`src/rtl/arith_unit_pkg.sv`:
```
// Shared constants and types for the arithmetic datapath.
// Bit 1 is the MSB and bit W the LSB; phys() maps that onto [W-1:0] storage.
package arith_unit_pkg;

   localparam int W       = 30;
   localparam int MSB_IDX = 1;
   localparam int LSB_IDX = W;

   typedef logic [W-1:0] mag_t;
   typedef logic [W:0]   bext_t;

   function automatic int phys(input int k);
      return W - k;
   endfunction

endpackage

```
`src/rtl/arith_unit_adder.sv`:
```
// W-bit magnitude adder; the top bit of sum is the carry out.
// Shared by the sum micro-op and the carry status output.
module arith_unit_adder
   import arith_unit_pkg::*;
(
   input  mag_t  a,
   input  mag_t  b,
   output bext_t sum
);

   assign sum = {1'b0, a} + {1'b0, b};

endmodule

```
`src/rtl/arith_unit.sv`:
```
// A/B/C magnitude registers driven by single-cycle micro-op pulses.
// B[0] (stored as b_q[W]) is the overflow bit above B[1:W].
module arith_unit
   import arith_unit_pkg::*;
(
   input  logic  clk,
   input  logic  reset,
   input  logic  do_clear_a_from_ac,
   input  logic  do_clear_b_from_ac,
   input  logic  do_clear_c_from_ac,
   input  logic  do_not_a_from_ac,
   input  logic  do_not_b_from_ac,
   input  logic  do_sum_from_ac,
   input  logic  do_and_from_ac,
   input  logic  do_set_c_30_from_ac,
   input  logic  do_left_shift_b_from_ac,
   input  logic  do_left_shift_c_from_ac,
   input  logic  do_left_shift_c29_from_ac,
   input  logic  do_right_shift_bc_from_ac,
   input  logic  do_move_c_to_a_from_ac,
   input  logic  do_move_c_to_b_from_ac,
   input  logic  do_move_b_to_c_from_ac,
   input  logic  do_mem_to_c_from_ac,
   input  mag_t  read_data_from_mem,
   input  logic  do_arr_c_from_pnl,
   input  mag_t  arr_reg_c_from_pnl,
   input  logic  io_bit_from_io,
   output logic  carry_out_to_ac,
   output logic  reg_c1_to_ac,
   output logic  reg_c30_to_ac,
   output logic  reg_b0_to_ac,
   output mag_t  write_data_to_mem,
   output mag_t  reg_a_to_pnl,
   output bext_t reg_b_to_pnl,
   output mag_t  reg_c_to_pnl,
   output logic  conflict_to_pnl
);

   localparam int C_MSB = phys(MSB_IDX);
   localparam int C_LSB = phys(LSB_IDX);

   mag_t  a_q, a_d;
   bext_t b_q, b_d;
   mag_t  c_q, c_d;
   logic  conflict_q, conflict_d;

   bext_t           sum;
   bext_t           b_shl;
   mag_t            c_shl;
   logic            c_fill;
   logic [2*W:0]    bc_shr;
   logic [2:0]      a_hits;
   logic [5:0]      b_hits;
   logic [6:0]      c_hits;

   arith_unit_adder u_add (
      .a   (a_q),
      .b   (b_q[W-1:0]),
      .sum (sum)
   );

   assign c_fill = do_left_shift_c29_from_ac & io_bit_from_io;
   assign b_shl  = {b_q[W-1:0], c_q[C_MSB]};
   assign c_shl  = {c_q[W-2:0], c_fill};
   assign bc_shr = {b_q, c_q} >> 1;

   always_comb begin
      a_d = a_q;
      if (do_clear_a_from_ac)
         a_d = '0;
      else if (do_move_c_to_a_from_ac)
         a_d = c_q;
      else if (do_not_a_from_ac)
         a_d = ~a_q;
   end

   always_comb begin
      b_d = b_q;
      if (do_clear_b_from_ac)
         b_d = '0;
      else if (do_move_c_to_b_from_ac)
         b_d = {1'b0, c_q};
      else if (do_sum_from_ac)
         b_d = sum;
      else if (do_left_shift_b_from_ac)
         b_d = b_shl;
      else if (do_right_shift_bc_from_ac)
         b_d = bc_shr[2*W:W];
      else if (do_not_b_from_ac)
         b_d = {b_q[W], ~b_q[W-1:0]};
   end

   // Panel arrangement overrides every C pulse, including set_c_30.
   always_comb begin
      c_d = c_q;
      if (do_arr_c_from_pnl)
         c_d = arr_reg_c_from_pnl;
      else if (do_mem_to_c_from_ac)
         c_d = read_data_from_mem;
      else if (do_move_b_to_c_from_ac)
         c_d = b_q[W-1:0];
      else if (do_and_from_ac)
         c_d = a_q & b_q[W-1:0];
      else if (do_left_shift_c_from_ac)
         c_d = c_shl;
      else if (do_right_shift_bc_from_ac)
         c_d = bc_shr[W-1:0];
      else if (do_clear_c_from_ac)
         c_d = '0;
      if (do_set_c_30_from_ac && !do_arr_c_from_pnl)
         c_d[C_LSB] = 1'b1;
   end

   assign a_hits = {do_clear_a_from_ac, do_move_c_to_a_from_ac,
                    do_not_a_from_ac};
   assign b_hits = {do_clear_b_from_ac, do_move_c_to_b_from_ac,
                    do_sum_from_ac, do_left_shift_b_from_ac,
                    do_right_shift_bc_from_ac, do_not_b_from_ac};
   assign c_hits = {do_mem_to_c_from_ac, do_move_b_to_c_from_ac,
                    do_and_from_ac, do_left_shift_c_from_ac,
                    do_right_shift_bc_from_ac, do_clear_c_from_ac,
                    do_set_c_30_from_ac};

   always_comb begin
      conflict_d = conflict_q;
      if ($countones(a_hits) > 1)
         conflict_d = 1'b1;
      if ($countones(b_hits) > 1)
         conflict_d = 1'b1;
      if (!do_arr_c_from_pnl && $countones(c_hits) > 1)
         conflict_d = 1'b1;
   end

   always_ff @(posedge clk or posedge reset) begin
      if (reset) begin
         a_q        <= '0;
         b_q        <= '0;
         c_q        <= '0;
         conflict_q <= 1'b0;
      end else begin
         a_q        <= a_d;
         b_q        <= b_d;
         c_q        <= c_d;
         conflict_q <= conflict_d;
      end
   end

   assign carry_out_to_ac   = sum[W];
   assign reg_c1_to_ac      = c_q[C_MSB];
   assign reg_c30_to_ac     = c_q[C_LSB];
   assign reg_b0_to_ac      = b_q[W];
   assign write_data_to_mem = c_q;
   assign reg_a_to_pnl      = a_q;
   assign reg_b_to_pnl      = b_q;
   assign reg_c_to_pnl      = c_q;
   assign conflict_to_pnl   = conflict_q;

endmodule

```
`config.mk`:
```
export PLATFORM = ihp-sg13g2
export DESIGN_NAME = arith_unit
export DESIGN_NICKNAME = d
export VERILOG_FILES = /design/src/rtl/arith_unit_pkg.sv /design/src/rtl/arith_unit_adder.sv /design/src/rtl/arith_unit.sv
export SDC_FILE = /design/constraint.sdc
export NUM_CORES = 1
export LEC_CHECK = 0
export BUFFER_PORTS_ARGS = -buffer_cell sg13g2_buf_2
export CORE_MARGIN = 25
export CORE_UTILIZATION = 49
export CTS_CLUSTER_SIZE = 6
export DETAILED_ROUTE_END_ITERATION = 6
export GPL_ROUTABILITY_DRIVEN = 0
export PLACE_DENSITY = 0.72
export SLEW_MARGIN = 5
export SYNTH_ARGS = -nofsm -noshare
export SYNTH_HDL_FRONTEND = slang
export SYNTH_SLANG_ARGS = --single-unit
```
`constraint.sdc`:
```
create_clock -name clk -period 3 [get_ports clk]
set_input_delay 0.6 -clock clk [delete_from_list [all_inputs] [get_ports clk]]
set_output_delay 0.6 -clock clk [all_outputs]
set_load 0.05 [all_outputs]
```
Yosys cells after proc, flatten, opt, wreduce, memory -nomap -nowiden
Index checks and enable logic that the tools add are counted.
{"block": "word_totals", "romBits": 0, "latchBits": 0, "memories": 0, "inputBits": 80, "wordCells": 56, "output_inout_bits": 126, "regBits": 92, "ramBits": 0}
{"block": "classes", "add_sub_neg": 14, "n_reduce_logical": 9, "div": 0, "n_lt_le_gt_ge": 3, "n_shift": 0, "eq_ne": 0, "n_bitwise": 4, "n_mux": 20, "multipliers": 0}
{"operator": "2-to-1 mux 30 bit", "n": 11}
{"operator": "2-to-1 mux 31 bit", "n": 5}
{"operator": "NOT 30 bit", "n": 2}
{"operator": "adder 30 x 30 -> 31 bit", "n": 1}
{"operator": "bitwise AND 30 bit", "n": 1}
{"operator": "adder 1 x 1 -> 2 bit", "n": 7}
{"operator": "> comparator 4 x 1 -> 1 bit, second input constant", "n": 2}
{"operator": "nonzero test 8 bit", "n": 1}
{"operator": "nonzero test 7 bit", "n": 1}
{"operator": "adder 2 x 1 -> 3 bit", "n": 2}
{"operator": "adder 2 x 2 -> 3 bit", "n": 2}
{"operator": "nonzero test 3 bit", "n": 2}
{"operator": "nonzero test 6 bit", "n": 1}
{"operator": "nonzero test 5 bit", "n": 1}
{"operator": "adder 3 x 2 -> 4 bit", "n": 1}
{"operator": "adder 3 x 3 -> 4 bit", "n": 1}
{"operator": "2-to-1 mux 1 bit", "n": 4}
{"operator": "> comparator 3 x 1 -> 1 bit, second input constant", "n": 1}
{"operator": "logical AND 1 bit", "n": 2}
{"operator": "bitwise AND 1 bit", "n": 1}
{"operator": "logical NOT 1 bit", "n": 1}

Depth between registers and ports, before layout
Gate-level depths: netlist of the first run.
{"block": "depth", "word_depth": 8, "depth_mapped": 15, "mapped_depth_nobuf": 12}

By module
A second synthesis of the first run with hierarchy kept.
{"block": "unflattened", "hier_cells": 1168, "hier_area_um2": 14866.6}
{"mod": "arith_unit", "cells_each": 920, "n_inst": 1, "area_per_inst_um2": 12283.0, "seq_area_each_um2": 4507.0}
{"mod": "arith_unit_adder", "cells_each": 248, "n_inst": 1, "area_per_inst_um2": 2583.6, "seq_area_each_um2": 0.0}

Worst setup path before layout of the first run
Ideal clock, no wire load.
{"block": "synth_timing", "kind": "register to output", "from": "reg b_q[0], in the netlist reg_b_to_pnl[0]", "to": "out carry_out_to_ac", "arrival_time_ps": 2392, "path_stages_with_launch": 16, "path_buffers": 3, "slack_ps": 8, "t_required_ps": 2400, "cell_sequence": "dfrbpq_1 -> buf_16 -> a22oi_1 -> o21ai_1 -> nand3_1 -> a221oi_1 -> buf_4 -> nand4_1 -> a21o_1 -> o21ai_1 -> buf_4 -> a221oi_1 -> o21ai_1 -> nand3_1 -> and2_1 -> o21ai_1"}
{"block": "synth_via", "elab_chain_cells": 1}
{"item": "start: declaration", "line_no": "arith_unit.sv:43", "rtl": "bext_t b_q, b_d;"}
{"item": "start signal: assignment", "line_no": "arith_unit.sv:137", "rtl": "b_q <= '0;"}
{"item": "start signal: assignment", "line_no": "arith_unit.sv:142", "rtl": "b_q <= b_d;"}
{"item": "adder 30 x 30 -> 31 bit", "line_no": "arith_unit_adder.sv:11", "rtl": "assign sum = {1'b0, a} + {1'b0, b};"}
{"item": "end: declaration", "line_no": "arith_unit.sv:28", "rtl": "output logic carry_out_to_ac,"}
Every way passes these cells.

Final worst setup path of the first run
{"block": "layout_timing", "from": "reg b_q[1], in the netlist reg_b_to_pnl[1]", "to": "reg b_q[29], in the netlist reg_b_to_pnl[29]"}
{"block": "layout_via", "elab_chain_cells": 4}
{"item": "adder 30 x 30 -> 31 bit", "line_no": "arith_unit_adder.sv:11"}
{"item": "2-to-1 mux 31 bit", "line_no": "arith_unit.sv:83", "rtl": "else if (do_sum_from_ac)"}
{"item": "2-to-1 mux 31 bit", "line_no": "arith_unit.sv:81", "rtl": "else if (do_move_c_to_b_from_ac)"}
{"item": "2-to-1 mux 31 bit", "line_no": "arith_unit.sv:79", "rtl": "if (do_clear_b_from_ac)"}
Every way passes these cells.
A chain may end at the register's enable or synchronous reset.

==> results of run 1 <==
flip-flops by register name, indices dropped and copies added, names as in the netlist:
signal	count
conflict_to_pnl	1
reg_a_to_pnl	30
reg_b_to_pnl	31
reg_c_to_pnl	30
worst max-delay path by stage:
stage                                       from                      endpoint  cells past startpoint
floorplan            reg_b_to_pnl[0]$_DFFE_PP0P_               carry_out_to_ac                     15
global route         reg_b_to_pnl[0]$_DFFE_PP0P_  reg_b_to_pnl[29]$_DFFE_PP0P_                     27
detailed placement  reg_a_to_pnl[17]$_DFFE_PP0P_               carry_out_to_ac                     12
CTS                 reg_a_to_pnl[17]$_DFFE_PP0P_               carry_out_to_ac                     13
global placement    reg_b_to_pnl[18]$_DFFE_PP0P_               carry_out_to_ac                     12
finish               reg_b_to_pnl[1]$_DFFE_PP0P_  reg_b_to_pnl[29]$_DFFE_PP0P_                     27
cell type report:
type | count | share of cell area
clock buffers | 17 | 0.0410
multi-input cells | 991 | 0.522
clock inverters | 4 | 0.00119
repair buffers | 401 | 0.181
inverters | 25 | 0.00744
flip-flops and latches | 92 | 0.247
power breakdown:
group / internal, mW / switching (mW) / total [mW]
clock: 0.803 / 0.406 / 1.21
combinational: 0.434 / 0.811 / 1.25
sequential: 1.80 / 0.138 / 1.94
cell usage after synthesis:
cell,instances
buf_8,3
nor4_1,6
buf_2,11
inv_1,25
o21ai_1,148
buf_4,5
nor2_1,151
and2_1,12
a21oi_1,141
xor2_1,16
a22oi_1,36
nand3_1,18
nor2b_1,41
nand2b_1,16
a221oi_1,45
or2_1,13
a21o_1,44
xnor2_1,66
nand3b_1,1
and3_1,7
and4_1,2
dfrbpq_1,92
nand4_1,7
mux2_1,13
nand2_2,1
buf_16,1
or3_1,3
buf_1,171
nand2_1,163
nor3_1,41
metrics by stage:
step / area (sq um) / total power [mW]
5_1_grt: 18300 / 4.56
4_1_cts: 18100 / 4.34
3_5_place_dp: 17300 / 3.13
2_1_floorplan: 15700 / 2.79
3_3_place_gp: 17300 / 3.11
6_report: 18300 / 4.39
metal layers:
layer | vias to the layer above | track usage | wire length [um]
Metal5 | - | 0 | 94
Metal4 | 10 | 0.00599 | 2510
Metal3 | 393 | 0.199 | 22600
Metal2 | 4613 | 0.259 | 21100
Metal1 | 4921 | - | -
tightest hold or removal path, stage by stage, from the launching register on:
cell      delay [ns]
dfrbpq_1        0.23
nor2_1          0.08
a21oi_1         0.03
logic make-up (layout without fill, tap and decap cells):
| family | Yosys count | in the layout | share of synthesized area |
|---|---|---|---|
| multiplexers | 13 | 13 | 0.0150 |
| buffers and inverters | 216 | 447 | 0.106 |
| XOR/XNOR | 82 | 82 | 0.0758 |
| flip-flops | 92 | 92 | 0.287 |
| AO/OA/AOI/OAI | 414 | 414 | 0.269 |
| AND/OR/NAND/NOR | 482 | 482 | 0.247 |
what timing repair did:
action | in CTS | in global routing
gates cloned | 0 | 0
pin swaps | 4 | 13
resized for setup | 3 | 6
setup buffers | 3 | 18
endpoints found under the setup margin | 1 | 1
==> flow_summary.toml, run 1 <==
[status]
status = "complete, but fails checks"
violations = "max-fanout violations, negative setup slack"

[detailed_routing]
dr.pass1.iters = 5
ant_nets = 0
totalWireLength_um = 46200
first_iter_violations = 789
drc = 0
vias_per_cell = 6.49
wl_per_cell_um = 30.2
via_count = 9937

[job]
max_cap_violations = 0

[clocking]
clk_pin_slew_ns = 0.03
clock_path_buffers = 2
cts_tree = "built"
cts_buffers = 17
htreeDepth = 4
clock_latency_ns = 0.30
postCtsHoldBufs = 0
root_buffer = "buf_8"
cts.sinks = 92

[floorplanning]
io_pins = 206
start_util = 0.506
tap_cells = 0
die_w_um = 229
die-area_sq_um = 52500
die_h_um = 229
row_count = 46
core_region_area_sq_um = 31000

[timing]
finalCritPeriodShare = 1.05
rsz0062_at_grt = "true"
skew_ns = 0.00352
fmax_mhz = 319
finalMaxSlewViolations = 0
whs_ns = 0.377
drv_fanout = 1
hold_viol_final = 0
layout_min_cycle_time_ns = 3.14
final.setup.worst_slack_ns = -0.138
setup_violations = 3
maxSlewHeadroom = 0.859
tightestPinTransition_ns = 0.353
fin_tns_setup_ns = -0.292

[worst_setup_path]
arrival_ns = 3.31
cp.required_ns = 3.17
reg2reg_depth = 27
crit_top_cell = "buf_1"
critical-path-slowest-cell = "a221oi_1"
crit_family = "buffers and inverters"
endpoint_kind = "register"
rrSetupSlack_ns = -0.14
criticalPathCategory = "reg2reg"
max_stage_delay_ns = 0.24
cp.buffers_inverters = 15
timing.rr.start = "reg_b_to_pnl[1]$_DFFE_PP0P_"
r2r-end = "reg_b_to_pnl[29]$_DFFE_PP0P_"
crit_path_start_kind = "register"
cp_max_fo = 4

[finish]
layout-drive-gt1-share = 0.154
nFillCells = 1793
n_antenna_cell = 0
stdcell_count = 1530
final_common_cell = "buf_2"
regArea_sq_um = 4510
finalNetCount = 1608
final_cell_mix = "buf_2 (210), buf_1 (189), nand2_1 (163), nor2_1 (151), o21ai_1 (148)"
multi_input_area_sq_um = 9550
area_delta_synth_final_pct = 16.5
fin_util = 0.589

[yosys]
yosysSeqAreaShare = 0.287
syn_nets = 1379
synth_area_leaders = "dfrbpq_1 (29%), o21ai_1 (8.6%), a21oi_1 (8.1%)"
synth_area_per_cell_sq_um = 12.1
syn-instance-count = 1299
synth_top_cell_by_area = "dfrbpq_1"
synth_warnings = 1
netlist_area_sq_um = 15700
synth-seq-cells = 92
synth_cell_types = 30
synth_top_cell_area_share = 0.287

[pwr]
power.density_nw_per_um2 = 240
leakagePower_nw = 887
vdd_drop_max_mv = 3.37

[min_path]
whs_path_depth = 2
min_path_type = "reg2reg"
worstHoldEndpoint = "reg_c_to_pnl[12]$_DFFE_PP0P_"
hold_start = "reg_c_to_pnl[12]$_DFFE_PP0P_"

[placed_design]
portBuffers = 205
hpwl_um = 37200
place_ws_ns = 0.169
dp_cells = 1488

[global_routing]
grt_max_degree = 17
grt_pass1_wl_um = 68800
grt_util_all_layers = 0.115
antenna_found_initial = 0
grt-ovfl-total = 0
grt_pass1_vias = 9598
(Power assumes the default switching activity.)
==> inputs of run 2 (changes only) <==
--- a/config.mk
+++ b/config.mk
@@ -5,13 +5,12 @@
 export SDC_FILE = /design/constraint.sdc
 export NUM_CORES = 1
 export LEC_CHECK = 0
-export BUFFER_PORTS_ARGS = -buffer_cell sg13g2_buf_2
 export CORE_MARGIN = 25
 export CORE_UTILIZATION = 49
 export CTS_CLUSTER_SIZE = 6
 export DETAILED_ROUTE_END_ITERATION = 6
+export DONT_BUFFER_PORTS = 1
 export GPL_ROUTABILITY_DRIVEN = 0
-export PLACE_DENSITY = 0.72
 export SLEW_MARGIN = 5
 export SYNTH_ARGS = -nofsm -noshare
 export SYNTH_HDL_FRONTEND = slang
==> run 2 against run 1 <==
Against the previous run:
- the flow finishes with violations (max-fanout violations)
- worst setup slack improved by 0.15 ns
- final area fell by 12%
- wire length shrank 3.6%
- clock power hardly changed
- worst hold slack got worse by 0.021 ns
- critical endpoint is now carry_out_to_ac
- largest cell class unchanged
==> flow_summary.toml, run 2 (synthesized netlist as in run 1, its figures left out) <==
[status]
status = "complete, but fails checks"
violations = "max-fanout violations"

[timing]
skew_ns = 0.00415
hold_viol_final = 0
fin_tns_setup_ns = 0
tightestPinTransition_ns = 0.769
rsz0062_at_grt = "true"
setup_violations = 0
finalCritPeriodShare = 0.996
fmax_mhz = 335
layout_min_cycle_time_ns = 2.99
maxSlewHeadroom = 0.693
drv_fanout = 1
finalMaxSlewViolations = 0

[min_path]
worstHoldEndpoint = "reg_a_to_pnl[9]$_DFFE_PP0P_"
hold_start = "do_clear_a_from_ac"
whs_path_depth = 1
min_path_type = "in2reg"

[global_routing]
grt_pass1_wl_um = 66100
grt_pass1_vias = 8620
antenna_found_initial = 0
grt_util_all_layers = 0.112
grt-ovfl-total = 0
grt_max_degree = 96

[detailed_routing]
vias_per_cell = 7.08
ant_nets = 0
wl_per_cell_um = 34.9
first_iter_violations = 637
dr.pass1.iters = 5
drc = 0
route.metal3.wl_um = 21500
via_count = 9055
routed-wl-metal4_um = 1980
totalWireLength_um = 44600
wl_metal2_um = 21100

[job]
max_cap_violations = 0

[clocking]
clock_path_buffers = 2
clk_pin_slew_ns = 0.03
root_buffer = "buf_8"
clock_latency_ns = 0.30
postCtsHoldBufs = 0
cts_tree = "built"
cts.sinks = 92
htreeDepth = 4
cts_buffers = 17

[pwr]
leakagePower_nw = 1000
p_total_mw = 4.12
vdd_drop_max_mv = 5.10
power.density_nw_per_um2 = 255

[placed_design]
portBuffers = 0
hpwl_um = 32000

[finish]
final_common_cell = "nand2_1"
area_delta_synth_final_pct = 2.74
fin_util = 0.520
layout-drive-gt1-share = 0.0336
finalNetCount = 1357
nFillCells = 1861
largest_register_ffs = 31
multi_input_area_sq_um = 9580
final_cell_mix = "nand2_1 (162), nor2_1 (150), o21ai_1 (148), a21oi_1 (138), buf_1 (136)"
n_antenna_cell = 0
regArea_sq_um = 4510

[worst_setup_path]
crit_chain = "a22oi_1 -> o21ai_1 -> nand3_1 -> a221oi_1 -> buf_2 -> nand4_1 -> a21o_1 -> o21ai_1 -> buf_2 -> buf_2 -> nand4_1 -> nand4_1 -> nand3_1 -> and2_1 -> o21ai_1 -> buf_8"
cp.required_ns = 2.40
r2r-end = "reg_b_to_pnl[23]$_DFFE_PP0P_"
critical-path-slowest-cell = "dfrbpq_2"
rrSetupSlack_ns = 0.20
crit_family = "compound AO/OA/AOI/OAI gates"
cp_max_fo = 5
reg2reg_depth = 28
criticalPathCategory = "reg2out"
cp.buffers_inverters = 4
crit_path_start_kind = "register"
arrival_ns = 2.39
max_stage_delay_ns = 0.21
endpoint_kind = "output pin"
timing.rr.start = "reg_a_to_pnl[1]$_DFFE_PP0P_"

[floorplanning]
io_pins = 206
core_region_area_sq_um = 31000
die_h_um = 229
tap_cells = 0
row_count = 46
die-area_sq_um = 52500
start_util = 0.506
die_w_um = 229
==> run 2: changes by cell type in the layout (fill, tap and decap cells not counted), sizes merged <==
cell	previous run	this run
buf	418	167
==> run 2: worst max-delay path by stage <==
stage                                 start  slack, ns              end  cells after the start
6_report        reg_a_to_pnl[1]$_DFFE_PP0P_       0.01  carry_out_to_ac                     16
5_1_grt         reg_a_to_pnl[1]$_DFFE_PP0P_      -0.17  carry_out_to_ac                     16
4_1_cts        reg_a_to_pnl[19]$_DFFE_PP0P_     0.0003  carry_out_to_ac                     14
3_5_place_dp    reg_b_to_pnl[1]$_DFFE_PP0P_       0.07  carry_out_to_ac                     13
3_3_place_gp    reg_b_to_pnl[1]$_DFFE_PP0P_       0.17  carry_out_to_ac                     13
2_1_floorplan   reg_b_to_pnl[0]$_DFFE_PP0P_      0.008  carry_out_to_ac                     15
==> run 2: timing repair <==
| item | 4_1_cts | 5_1_grt |
|---|---|---|
| gates resized for setup | 5 | 14 |
| setup buffers | 32 | 12 |
| pin swaps | 10 | 25 |
| setup endpoints to repair | 1 | 5 |
| gates cloned | 0 | 0 |
==> run 2: power by group <==
part | internal, mW | total, mW | switching (mW)
logic | 0.307 | 0.815 | 0.508
registers | 1.80 | 2.10 | 0.299
clock network | 0.803 | 1.21 | 0.405
total | 2.91 | 4.12 | 1.21
==> run 2: through the flow <==
stage	setup WS [ns]	area, sq um	std cells	hold slack, ns
global route	-0.167	16100	1279	0.343
CTS	0.000287	16000	1274	0.349
finish	0.0132	16100	1279	0.356
detailed placement	0.0690	15000	1221	0.358
floorplan	0.00769	15700	1299	0.448
global placement	0.170	15000	1221	0.345
==> run 2: layout make-up <==
class | count | area share
Multi-Input combinational cell | 991 | 0.594
Sequential cell | 92 | 0.280
Timing Repair Buffer | 150 | 0.0703
Clock buffer | 17 | 0.0464
Inverter | 25 | 0.00843
Clock inverter | 4 | 0.00135
==> run 2: per-layer routing <==
| metal | up-vias | GRT usage | part of all wire |
|---|---|---|---|
| Metal2 | 4273 | 0.261 | 0.47 |
| Metal5 | - | 0 | 0.0014 |
| Metal4 | 9 | 0.00219 | 0.044 |
| Metal1 | 4413 | - | - |
| Metal3 | 360 | 0.190 | 0.48 |
==> inputs of run 3 (changes only) <==
--- a/config.mk
+++ b/config.mk
@@ -5,12 +5,15 @@
 export SDC_FILE = /design/constraint.sdc
 export NUM_CORES = 1
 export LEC_CHECK = 0
+export CELL_PAD_IN_SITES_DETAIL_PLACEMENT = 2
+export CELL_PAD_IN_SITES_GLOBAL_PLACEMENT = 2
 export CORE_MARGIN = 25
-export CORE_UTILIZATION = 49
+export CORE_UTILIZATION = 39
 export CTS_CLUSTER_SIZE = 6
 export DETAILED_ROUTE_END_ITERATION = 6
 export DONT_BUFFER_PORTS = 1
 export GPL_ROUTABILITY_DRIVEN = 0
+export PLACE_DENSITY_LB_ADDON = 0.1
 export SLEW_MARGIN = 5
 export SYNTH_ARGS = -nofsm -noshare
 export SYNTH_HDL_FRONTEND = slang
==> constraint.sdc (replaced) <==
create_clock -name clk -period 2.85 [get_ports clk]
set_input_delay 0.57 -clock clk [delete_from_list [all_inputs] [get_ports clk]]
set_output_delay 0.57 -clock clk [all_outputs]
set_load 0.05 [all_outputs]
==> run 3 against run 2 <==
Against the previous run:
- the run ends with max-fanout violations, negative setup slack unresolved
- clock-buffer cell count unchanged
- register-to-register slack got worse by 0.25 ns
- global-route usage rose by 0.057 points
- die area is 20% higher
- largest power group unchanged
- sequential share of layout area is 0.054 points higher
- highest routed layer unchanged
- sequential power grew 5%
- clock power rose by 7%
- critical path depth unchanged
==> flow_summary.toml, run 3 (synthesized netlist as in run 1, its figures left out) <==
[status]
status = "complete, but fails checks"
violations = "max-fanout violations, negative setup slack"

[clocking]
htreeDepth = 4
clock_latency_ns = 0.31
cts.sinks = 92
root_buffer = "buf_8"
clock_path_buffers = 2
clk_pin_slew_ns = 0.03
cts_buffers = 17
cts_tree = "built"

[global_routing]
antenna_found_initial = 0
grt-ovfl-total = 0
grt_pass1_wl_um = 78700
grt_max_degree = 96
grt_util_all_layers = 0.112
grt_pass1_vias = 9468

[timing]
hold_viol_final = 0
setup_violations = 2
final.setup.worst_slack_ns = -0.236
tightestPinTransition_ns = 0.744
maxSlewHeadroom = 0.703
fmax_mhz = 324
skew_ns = 0.00474
finalCritPeriodShare = 1.08
finalMaxSlewViolations = 0
rsz0062_at_grt = "true"
whs_ns = 0.331
drv_fanout = 1
layout_min_cycle_time_ns = 3.09

[finish]
nFillCells = 2801
final_cell_mix = "nand2_1 (162), nor2_1 (151), o21ai_1 (148), a21oi_1 (141), buf_1 (133)"
finalNetCount = 1353
largest_register_ffs = 31
stdcell_count = 1275
final_common_cell = "nand2_1"
area_delta_synth_final_pct = 2.62
multi_input_area_sq_um = 9560
fin_util = 0.410
layout-drive-gt1-share = 0.0314
regArea_sq_um = 4520
n_antenna_cell = 0

[floorplanning]
tap_cells = 0
io_pins = 206
core_region_area_sq_um = 39300
die_w_um = 251
die-area_sq_um = 62800
start_util = 0.399
row_count = 52
die_h_um = 251

[pwr]
leakagePower_nw = 1480
p_total_mw = 4.45
power.density_nw_per_um2 = 276
vdd_drop_max_mv = 3.60

[worst_setup_path]
crit_top_cell = "o21ai_1"
endpoint_kind = "output pin"
max_stage_delay_ns = 0.23
criticalPathCategory = "reg2out"
crit_chain = "a22oi_1 -> o21ai_1 -> nand3_1 -> a21o_1 -> a221oi_1 -> nor2_1 -> o21ai_1 -> buf_2 -> a221oi_1 -> o21ai_1 -> buf_2 -> buf_1 -> and3_1 -> a22oi_1 -> o21ai_1 -> buf_8"
critical-path-slowest-cell = "a221oi_1"
crit_path_start_kind = "register"
arrival_ns = 2.52
crit_family = "compound AO/OA/AOI/OAI gates"
cp_max_fo = 5
cp.buffers_inverters = 4
cp.required_ns = 2.28

[min_path]
min_path_type = "in2reg"

[placed_design]
dp_cells = 1219
hpwl_um = 37900
portBuffers = 0
place_ws_ns = -0.00187

[job]
max_cap_violations = 0

[detailed_routing]
wl_per_cell_um = 41.8
drc = 0
via_count = 8945
ant_nets = 0
vias_per_cell = 7.02
totalWireLength_um = 53300
first_iter_violations = 530
dr.pass1.iters = 5
[run 3: changes by cell type in the layout (fill, tap and decap cells not counted), sizes merged]
cell and delta:
buf -4
[run 3: routing by layer]
metal,wire [um],share of wire,vias up,track usage
Metal1,-,-,4405,-
Metal2,26000,0.49,4415,0.257
Metal3,26400,0.50,121,0.197
Metal4,820,0.015,4,0.0000693
Metal5,34,0.00064,-,0
[run 3: worst paths after layout]
kind / startpoint / end / slack (ns) / depth (start not counted)
max in group asynchronous: reset / reg_c_to_pnl[19]$_DFFE_PP0P_ / 1.69 / 3
worst min-delay path: do_clear_a_from_ac / reg_a_to_pnl[24]$_DFFE_PP0P_ / 0.33 / 1
min in group asynchronous: reset / reg_c_to_pnl[7]$_DFFE_PP0P_ / 0.55 / 1
worst max register to register: reg_a_to_pnl[1]$_DFFE_PP0P_ / reg_b_to_pnl[30]$_DFFE_PP0P_ / -0.05 / 25
worst max-delay path: reg_a_to_pnl[1]$_DFFE_PP0P_ / carry_out_to_ac / -0.24 / 16
worst min register to register: reg_b_to_pnl[7]$_DFFE_PP0P_ / reg_b_to_pnl[7]$_DFFE_PP0P_ / 0.36 / 2
[run 3: report_power, final]
| group | internal [mW] | total, mW | switching, mW |
|---|---|---|---|
| Sequential | 1.89 | 2.21 | 0.320 |
| Clock | 0.845 | 1.30 | 0.458 |
| Combinational | 0.349 | 0.935 | 0.585 |
| Total | 3.09 | 4.45 | 1.36 |
[run 3: repair_timing]
item | CTS | global route
hold endpoints to repair | 0 | 0
setup buffers | 41 | 9
pin swaps | 17 | 10
gates resized for setup | 10 | 7
setup endpoints to repair | 1 | 4
hold buffers | 0 | 0
[run 3: layout make-up]
class	count	area share
Clock inverter	4	0.00135
Clock buffer	17	0.0465
Inverter	25	0.00844
Timing Repair Buffer	146	0.0703
Sequential cell	92	0.280
Multi-Input combinational cell	991	0.593
[run 3: stage by stage]
stage	cell area, sq um	TNS, ns
6_report	16100	-0.291
5_1_grt	16100	-0.706
4_1_cts	16100	-0.474
3_5_place_dp	15000	-0.00187
3_3_place_gp	15000	0
2_1_floorplan	15700	-0.0885
[run 3: worst register-to-register path, delay by kind of cell (launching register included)]
family,cells,stage delay (ns)
buffers and inverters,13,1.09
and+or+nand+nor,3,0.30
AOI/OAI and AO/OA,9,1.21
DFF,1,0.19
